===== config.mk =====
export PLATFORM = ihp-sg13g2
export DESIGN_NAME = mda_frame_capture
export DESIGN_NICKNAME = d
export VERILOG_FILES = /design/src/rtl/mda_capture_pkg.sv /design/src/rtl/capture_fifo.sv /design/src/rtl/mda_frame_capture.sv
export SDC_FILE = /design/constraint.sdc
export NUM_CORES = 1
export LEC_CHECK = 0
export ABC_AREA = 1
export BUFFER_PORTS_ARGS = -buffer_cell sg13g2_buf_2
export CAP_MARGIN = 40
export CORE_ASPECT_RATIO = 1.2
export CORE_MARGIN = 17
export CORE_UTILIZATION = 35
export CTS_BUF_LIST = sg13g2_buf_8
export CTS_CLUSTER_SIZE = 5
export DETAILED_ROUTE_END_ITERATION = 8
export SLEW_MARGIN = 20
export SYNTH_ARGS = -nofsm -noshare
export SYNTH_HDL_FRONTEND = slang
export SYNTH_SLANG_ARGS = --single-unit

===== constraint.sdc =====
create_clock -name clk -period 2.9 [get_ports clk]
set_input_delay 0.435 -clock clk [delete_from_list [all_inputs] [get_ports clk]]
set_output_delay 0.435 -clock clk [all_outputs]
set_load 0.05 [all_outputs]

===== src/rtl/mda_capture_pkg.sv =====
// mda_capture_pkg: shared FSM state, pixel codes and line geometry for MDA frame capture
package mda_capture_pkg;

    typedef enum logic [1:0] {
        WAIT_VSYNC,
        WAIT_LINE,
        CAPTURE
    } cap_state_t;

    localparam logic [1:0] PIX_BLACK  = 2'b00;
    localparam logic [1:0] PIX_NORMAL = 2'b01;
    localparam logic [1:0] PIX_BRIGHT = 2'b11;

    function automatic int bytes_per_line(input int h_active);
        return h_active / 4;
    endfunction

    function automatic logic [1:0] pix_code(input logic video, input logic intensity);
        return video ? (intensity ? PIX_BRIGHT : PIX_NORMAL) : PIX_BLACK;
    endfunction

endpackage


===== src/rtl/capture_fifo.sv =====
// capture_fifo: small synchronous FIFO; a push on full succeeds only alongside a pop
module capture_fifo #(
    parameter int W     = 24,
    parameter int DEPTH = 4
) (
    input  logic         clk,
    input  logic         reset_l,
    input  logic         push,
    input  logic [W-1:0] din,
    input  logic         pop,
    output logic [W-1:0] dout,
    output logic         full,
    output logic         empty
);

    localparam int AW = $clog2(DEPTH);

    logic [W-1:0] mem [DEPTH];
    logic [AW:0]  wr_ptr, rd_ptr;
    logic         do_wr, do_rd;

    assign empty = wr_ptr == rd_ptr;
    assign full  = (wr_ptr[AW] != rd_ptr[AW]) && (wr_ptr[AW-1:0] == rd_ptr[AW-1:0]);
    assign do_rd = pop & ~empty;
    assign do_wr = push & (~full | do_rd);
    assign dout  = mem[rd_ptr[AW-1:0]];

    // Storage is cleared so the read port shows zero out of reset.
    always_ff @(posedge clk or negedge reset_l) begin
        if (!reset_l) begin
            wr_ptr <= '0;
            rd_ptr <= '0;
            for (int i = 0; i < DEPTH; i++) mem[i] <= '0;
        end else begin
            if (do_wr) begin
                mem[wr_ptr[AW-1:0]] <= din;
                wr_ptr <= wr_ptr + 1'b1;
            end
            if (do_rd) rd_ptr <= rd_ptr + 1'b1;
        end
    end

endmodule


===== src/rtl/mda_frame_capture.sv =====
// mda_frame_capture: locks to MDA syncs, packs 2-bit pixels 4 per byte and queues frame-buffer writes
module mda_frame_capture
    import mda_capture_pkg::*;
#(
    parameter int H_ACTIVE   = 720,
    parameter int V_ACTIVE   = 350,
    parameter int FIFO_DEPTH = 4,
    parameter int ADDR_W     = 16
) (
    input  logic              clk,
    input  logic              reset_l,
    input  logic              pix_stb,
    input  logic              hsync,
    input  logic              vsync,
    input  logic              display_enable,
    input  logic              video,
    input  logic              intensity,
    output logic              fb_valid,
    input  logic              fb_ready,
    output logic [ADDR_W-1:0] fb_addr,
    output logic [7:0]        fb_data,
    output logic              frame_done,
    output logic              overflow,
    output logic              locked
);

    localparam int BYTES_PER_LINE = bytes_per_line(H_ACTIVE);
    localparam int CW = $clog2(H_ACTIVE + 1);
    localparam int LW = $clog2(V_ACTIVE + 1);
    localparam logic [CW-1:0] COL_MAX   = CW'(H_ACTIVE);
    localparam logic [LW-1:0] LINE_LAST = LW'(V_ACTIVE - 1);

    cap_state_t          state, state_n;
    logic [LW-1:0]       line, line_n;
    logic [CW-1:0]       col, col_n;
    logic [ADDR_W-1:0]   line_base, base_n;
    logic [5:0]          sh, sh_n;
    logic                vs_q, hs_q, de_q;
    logic                vs_rise, hs_rise, de_fall;
    logic [1:0]          code, pad;
    logic [7:0]          flush;
    logic                push, pop, full, empty, drop, done_n;
    logic [ADDR_W-1:0]   push_addr;
    logic [7:0]          push_data;
    logic [ADDR_W+7:0]   fifo_out;

    assign code      = pix_code(video, intensity);
    assign vs_rise   = vsync & ~vs_q;
    assign hs_rise   = hsync & ~hs_q;
    assign de_fall   = ~display_enable & de_q;
    // Left-justify the 1-3 pending pixels; vacated slots read as black.
    assign pad       = 2'd3 - col[1:0];
    assign flush     = {sh, 2'b00} << {pad, 1'b0};
    assign push_addr = line_base + ADDR_W'(col >> 2);
    assign pop       = fb_valid & fb_ready;
    assign drop      = push & full & ~pop;
    assign fb_valid  = ~empty;
    assign {fb_addr, fb_data} = fifo_out;

    always_comb begin
        state_n   = state;
        line_n    = line;
        col_n     = col;
        base_n    = line_base;
        sh_n      = sh;
        push      = 1'b0;
        push_data = {sh, code};
        done_n    = 1'b0;
        if (pix_stb) begin
            if (vs_rise) begin
                state_n = WAIT_LINE;
                line_n  = '0;
                col_n   = '0;
                base_n  = '0;
            end else begin
                case (state)
                    WAIT_LINE: if (display_enable && line <= LINE_LAST) begin
                        state_n = CAPTURE;
                        col_n   = CW'(1);
                        sh_n    = {sh[3:0], code};
                    end
                    CAPTURE: if (de_fall || hs_rise) begin
                        push      = col[1:0] != 2'd0;
                        push_data = flush;
                        line_n    = line + 1'b1;
                        base_n    = line_base + ADDR_W'(BYTES_PER_LINE);
                        col_n     = '0;
                        done_n    = line == LINE_LAST;
                        state_n   = done_n ? WAIT_VSYNC : WAIT_LINE;
                    end else if (display_enable && col < COL_MAX) begin
                        push  = col[1:0] == 2'd3;
                        sh_n  = {sh[3:0], code};
                        col_n = col + 1'b1;
                    end
                    default: ;
                endcase
            end
        end
    end

    always_ff @(posedge clk or negedge reset_l) begin
        if (!reset_l) begin
            state      <= WAIT_VSYNC;
            line       <= '0;
            col        <= '0;
            line_base  <= '0;
            sh         <= '0;
            vs_q       <= 1'b0;
            hs_q       <= 1'b0;
            de_q       <= 1'b0;
            frame_done <= 1'b0;
            overflow   <= 1'b0;
            locked     <= 1'b0;
        end else begin
            state      <= state_n;
            line       <= line_n;
            col        <= col_n;
            line_base  <= base_n;
            sh         <= sh_n;
            if (pix_stb) begin
                vs_q <= vsync;
                hs_q <= hsync;
                de_q <= display_enable;
            end
            frame_done <= done_n;
            overflow   <= (pix_stb & vs_rise) ? 1'b0 : overflow | drop;
            locked     <= locked | (pix_stb & vs_rise);
        end
    end

    capture_fifo #(
        .W     (ADDR_W + 8),
        .DEPTH (FIFO_DEPTH)
    ) u_fifo (
        .clk     (clk),
        .reset_l (reset_l),
        .push    (push),
        .din     ({push_addr, push_data}),
        .pop     (pop),
        .dout    (fifo_out),
        .full    (full),
        .empty   (empty)
    );

endmodule


Word-level counts from Yosys, hierarchy flattened. Index checks and enable logic that the tools add are counted.

Register bits after elaboration: 151. Word-level logic and storage cells: 120. Output and inout port bits: 28. Input bits: 9.

Reduce and logical (&&, ||, !) cells: 14. Eq/ne operators: 13. Add/subtract/negate cells: 7. Mux-type cells: 42. Bitwise operators: 21. Shifts and indexed selects: 1. Magnitude comparators: 5.

Operators with widths (count): $bwmux W96 (1); $mux W24 (3); $bmux W24 S2 (1); $demux W24 S2 (1); $mux W16 (3); $mux W10 (4); $mux W8 (4); $mux W9 (3); $pmux W10 S2 (1); $mux W6 (3); $add A16 B8 Y16 (1); $add A16 B8 Y16 const B (1); $pmux W6 S2 (1); $mux W1 (11); $add A10 B1 Y10 const B (1); $lt A10 B10 Y1 const B (1); $mux W2 (5); $add A9 B1 Y9 const B (1); $and A1 B1 Y1 (9); $eq A9 B9 Y1 const B (1); $le A9 B9 Y1 const B (1); $reduce_and A4 Y1 (2); $reduce_bool A2 Y1 (4); $shl A8 B3 Y8 (1); 21 further kinds (39).

Logic depth before layout (Yosys ltp).
Word-level depth: 11. Depth in mapped cells: 14. Depth with buffers taken out: 13.

Cells and area by module. A second synthesis with hierarchy kept.

Cell total of the unflattened synthesis: 949. Area, all modules: 14653.8 um^2.

Modules (own cells, without submodules): capture_fifo (sequential area each 4996.9 um^2, area each 9706.1 um^2, cells an instance 582, times used 1); mda_frame_capture (sequential area each 2302.5 um^2, area each 4947.7 um^2, cells an instance 367, times used 1).

Worst setup path after synthesis. No wires, ideal clock.

Path kind: input -> register. Start: input display_enable. End: register u_fifo.mem[77] in the netlist's numbering. Library setup time: 0.126 ns. Buffers on the path: 3. Path slack: 1.363 ns. Arrival: 1.411 ns. Stages on the path: 12. Data required time: 2.774 ns. Cells stage by stage: o21ai_1 -> nand3_1 -> buf_2 -> nor2_2 -> nand2_1 -> nand2_2 -> nand2_2 -> nor3_2 -> buf_8 -> buf_8 -> nand2_1 -> o21ai_1.

Longest elaborated chain between the ends: 8. Elaborated cells on any way between the ends: 15. Those cells by class: mux: 10; bitwise: 3; reduce/logical: 2.

RTL lines: start, declared (line mda_frame_capture.sv:15) `input logic display_enable,`; $not A1 Y1 (line mda_frame_capture.sv:50) `assign de_fall = ~display_enable & de_q;`; $and A1 B1 Y1 (line mda_frame_capture.sv:50); $logic_or A1 B1 Y1 (line mda_frame_capture.sv:82) `CAPTURE: if (de_fall || hs_rise) begin`; $mux W8 or $mux W1 (tied branches) (line mda_frame_capture.sv:82); $mux W8 or $mux W1 (tied branches) (line mda_frame_capture.sv:76) `case (state)`; $mux W8 or $mux W1 (tied branches) (line mda_frame_capture.sv:70) `if (vs_rise) begin`; $mux W8 or $mux W1 (tied branches) (line mda_frame_capture.sv:69) `if (pix_stb) begin`; $bwmux W96 or $and A1 B1 Y1 (tied branches) (line capture_fifo.sv:36, capture_fifo.sv:25); end signal, assigned by index (line capture_fifo.sv:36) `mem[wr_ptr[AW-1:0]] <= din;`; end, declared (line capture_fifo.sv:18) `logic [W-1:0] mem [DEPTH];`.

Parallel ways exist; a longest one is shown, timed or not. A chain may end at the register's enable or synchronous reset.

Final worst setup path.
Start: register u_fifo.rd_ptr[0]. End: output fb_data[1].

Longest elaborated chain between the ends: 4.

RTL lines: start, declared (line capture_fifo.sv:19) `logic [AW:0] wr_ptr, rd_ptr;`; start signal, assigned (line capture_fifo.sv:39) `if (do_rd) rd_ptr <= rd_ptr + 1'b1;`; $not A2 Y3 (implied by the code) (line capture_fifo.sv:26) `assign dout = mem[rd_ptr[AW-1:0]];`; $bmux W24 S2 (line capture_fifo.sv:26); $mux W24 (implied by the code) (2 in series) (line capture_fifo.sv:26); end, declared (line mda_frame_capture.sv:21) `output logic [7:0] fb_data,`.

No other way between the ends. The select of a mux whose other input is x is not followed.

==> impl_metrics.json <==
{
  "r2r_slack_ns": 0.94,
  "rsz0062_at_grt": "false",
  "fin_setup_tns_ns": 0,
  "design.core.area_um2": 37900,
  "grt_max_degree": 17,
  "netlist_instances": 880,
  "cts_buffer_depth": 3,
  "r2r-end": "u_fifo.mem[26]",
  "reg2reg_depth": 11,
  "drc": 0,
  "area_growth_pct": 11.2,
  "drtIter0Drc": 348,
  "status": "complete, but fails checks",
  "place_inst": 949,
  "crit_path_frequent_cell": "buf_1",
  "gp_congestion": 0.462,
  "wl_per_cell_um": 23.9,
  "avgViaCountPerCell": 6.07,
  "syn_nets": 889,
  "clkTransAtPathRegs_ns": 0.02,
  "utilization_pct": 39.8,
  "root_buffer": "buf_8",
  "crit_path_max_fanout": 8,
  "vdd_drop_max_mv": 4.45,
  "yosysSeqAreaShare_pct": 53.8,
  "grt_pass1_wl_um": 39400,
  "min_from": "locked",
  "worstMarginPinSlew_ns": 0.320,
  "critPathKind": "reg2out",
  "die_h_um": 250,
  "relSlewSlack_pct": 87.3,
  "grt_use_total_pct": 6.30,
  "syn_avg_cell_area_um2": 15.4,
  "cp.arrival_ns": 1.75,
  "port_buffers": 36,
  "grt_pass1_vias": 6342,
  "critPathMaxStageDelay_ns": 0.31,
  "insertion_delay_ns": 0.31,
  "dr.pass1.iters": 4,
  "antenna_left": 0,
  "overflow": 0,
  "final.setup_skew_ns": 0.00568,
  "num_rows": 56,
  "io_pins": 37,
  "power_switching_mw": 2.08,
  "final_cell_area_um2": 15100,
  "cts_setup_buffers": 0,
  "p_leak_nw": 1490,
  "setup_viol": 0,
  "cap_viol_max_count": 0,
  "final_nets": 1009,
  "cts_hold_buf": 0,
  "synth_seq_cells": 149,
  "place_ws_ns": 0.656,
  "worstPathRequired_ns": 2.47,
  "min_path_type": "reg2reg",
  "clock.fmax_ghz": 0.458,
  "cts_tree": "built",
  "hpwl_um": 18100,
  "worstSetupEndpointType": "primary output",
  "cts_resized": 0,
  "swShare_pct": 28.3,
  "seq_power_share_pct": 50.2,
  "tap-cell-count": 0,
  "slew_violations": 0,
  "worstSetupStartpointType": "flop",
  "cts_made_buffers": 49,
  "comb_power_share_pct": 24.0,
  "synth.top_cell.area_share_pct": 53.8,
  "violations": "max-fanout violations",
  "cts-htree-levels": 5,
  "vias": 6125,
  "dieArea_um2": 53400,
  "critPathSlowestCell": "nor2_1",
  "period_share_pct": 75.3,
  "hold_depth": 1,
  "worst-path-buf-inv": 4,
  "p_int_mw": 5.27,
  "fin_crit_ns": 2.18,
  "crit_chain": "buf_1, nor2_1, buf_1, buf_1, a22oi_1, nand2_1, buf_2",
  "critPathTopFamily": "buffers and inverters",
  "synth_cell_types": 28,
  "drive_above_1_share_pct": 11.3,
  "start_util_pct": 35.8,
  "clock_power_share_pct": 25.8,
  "fin_ws_ns": 0.717,
  "die_x_um": 214,
  "yosys_warnings": 1,
  "power.density_nw_per_um2": 487,
  "final_cells": 1009,
  "finalHoldViolCount": 0,
  "syn_area_um2": 13600,
  "timing.rr.start": "state[1]",
  "clock-sinks": 149,
  "antenna_found_initial": 0,
  "yosys-top-cells-area": "dfrbpq_1 (54%), nand2_1 (7.1%), o21ai_1 (6.6%), a21oi_1 (6.5%), nor2_1 (6.3%)",
  "synth_area_leader_cell": "dfrbpq_1",
  "hold_end": "locked",
  "drv_fanout": 1,
  "routed_wl_um": 24100,
  "n_antenna_cell": 0,
  "post_dp_cell_area_um2": 13900
}
[area by class of cell]
type | count | area [µm²]
Inverter | 105 | 581
Multi-Input combinational cell | 582 | 5110
Sequential cell | 149 | 7300
Clock inverter | 11 | 59.9
Clock buffer | 49 | 1160
Fill cell | 2402 | 22800
Timing Repair Buffer | 113 | 889
[per-layer routing]
layer | track usage (%) | wire [µm] | up-vias
Metal1 | - | - | 3256
Metal2 | 15.5 | 12900 | 2791
Metal3 | 10.2 | 10800 | 78
Metal4 | 0.0493 | 414 | 0
Metal5 | 0 | 0 | -
[worst max-delay path by stage]
stage	to	start	cells after the start	slack [ns]
final	fb_data[1]	u_fifo.rd_ptr[0]	7	0.72
after global routing	fb_data[3]	u_fifo.rd_ptr[0]	7	0.54
after CTS	fb_data[1]	u_fifo.rd_ptr[0]	7	0.69
after detailed placement	u_fifo.mem[29]	display_enable	12	0.66
after global placement	u_fifo.mem[31]	display_enable	12	0.69
after floorplan	u_fifo.mem[77]	display_enable	12	1.36
[Yosys cell counts]
| cell | count |
|---|---|
| dfrbpq_1 | 149 |
| nand2_1 | 132 |
| nor2_1 | 117 |
| inv_1 | 100 |
| o21ai_1 | 99 |
| a21oi_1 | 97 |
| a22oi_1 | 30 |
| nand3_1 | 27 |
| buf_1 | 20 |
| buf_8 | 15 |
| nor3_1 | 14 |
| xnor2_1 | 12 |
| xor2_1 | 10 |
| buf_2 | 8 |
| nand2_2 | 7 |
| nand2b_1 | 7 |
| nor2_2 | 6 |
| inv_2 | 5 |
| nand4_1 | 5 |
| nor2b_1 | 4 |
| nor3_2 | 4 |
| a21oi_2 | 3 |
| a21o_1 | 2 |
| and3_1 | 2 |
| nor2b_2 | 2 |
| a221oi_1 | 1 |
| buf_4 | 1 |
| nand3b_1 | 1 |
[through the flow]
step	power, mW	hold WS, ns
after floorplan	4.94	0.264
after global placement	5.46	0.275
after detailed placement	5.49	0.279
after CTS	7.39	0.284
after global routing	7.72	0.277
final	7.35	0.283
[registers in the layout, summed over array words and instances, names as in the netlist]
name           flops
hs_q               1
frame_done         1
u_fifo.rd_ptr      3
sh                 6
col               10
line               9
u_fifo.wr_ptr      3
state              2
line_base         14
vs_q               1
locked             1
u_fifo.mem        96
overflow           1
de_q               1
[power groups by stage]
stage / Sequential [mW] / Combinational, mW / Clock [mW]
final: 3.69 / 1.76 / 1.90
after global routing: 3.73 / 1.97 / 2.02
after CTS: 3.69 / 1.78 / 1.92
after detailed placement: 3.72 / 1.77 / 0
after global placement: 3.71 / 1.75 / 0
after floorplan: 3.64 / 1.29 / 0
[worst register-to-register path, stage by stage, from the launching register on]
cell and delay (ns):
dfrbpq_1 0.19, nor2b_2 0.16, nand3_1 0.20, nor2_2 0.19
nand2_1 0.09, nand2_2 0.07, nand2_2 0.12, nor3_2 0.24
buf_1 0.24, buf_1 0.20, nor2_1 0.06, a21oi_1 0.06
[kinds of logic after synthesis]
logic type,count (synthesis),share of synthesized area (%)
buffers and inverters,149,8.59
and+or+nand+nor,328,19.2
xor gates and xnor gates,22,2.35
AOI/OAI and AO/OA,232,16.1
DFF,149,53.8
[cell usage in the layout (no fill, tap or decap), drive strengths merged, types with 2 or more instances in the layout]
cell type and count:
nor3 18, a22oi 30, a21oi 100, xor2 10
nor2 123, nor2b 6, nand4 5, inv 116
xnor2 12, nand2b 7, dfrbpq 149, nand2 139
buf 162, nand3 27, and3 2, a21o 2
o21ai 99
Power figures use the tool's default switching activity.
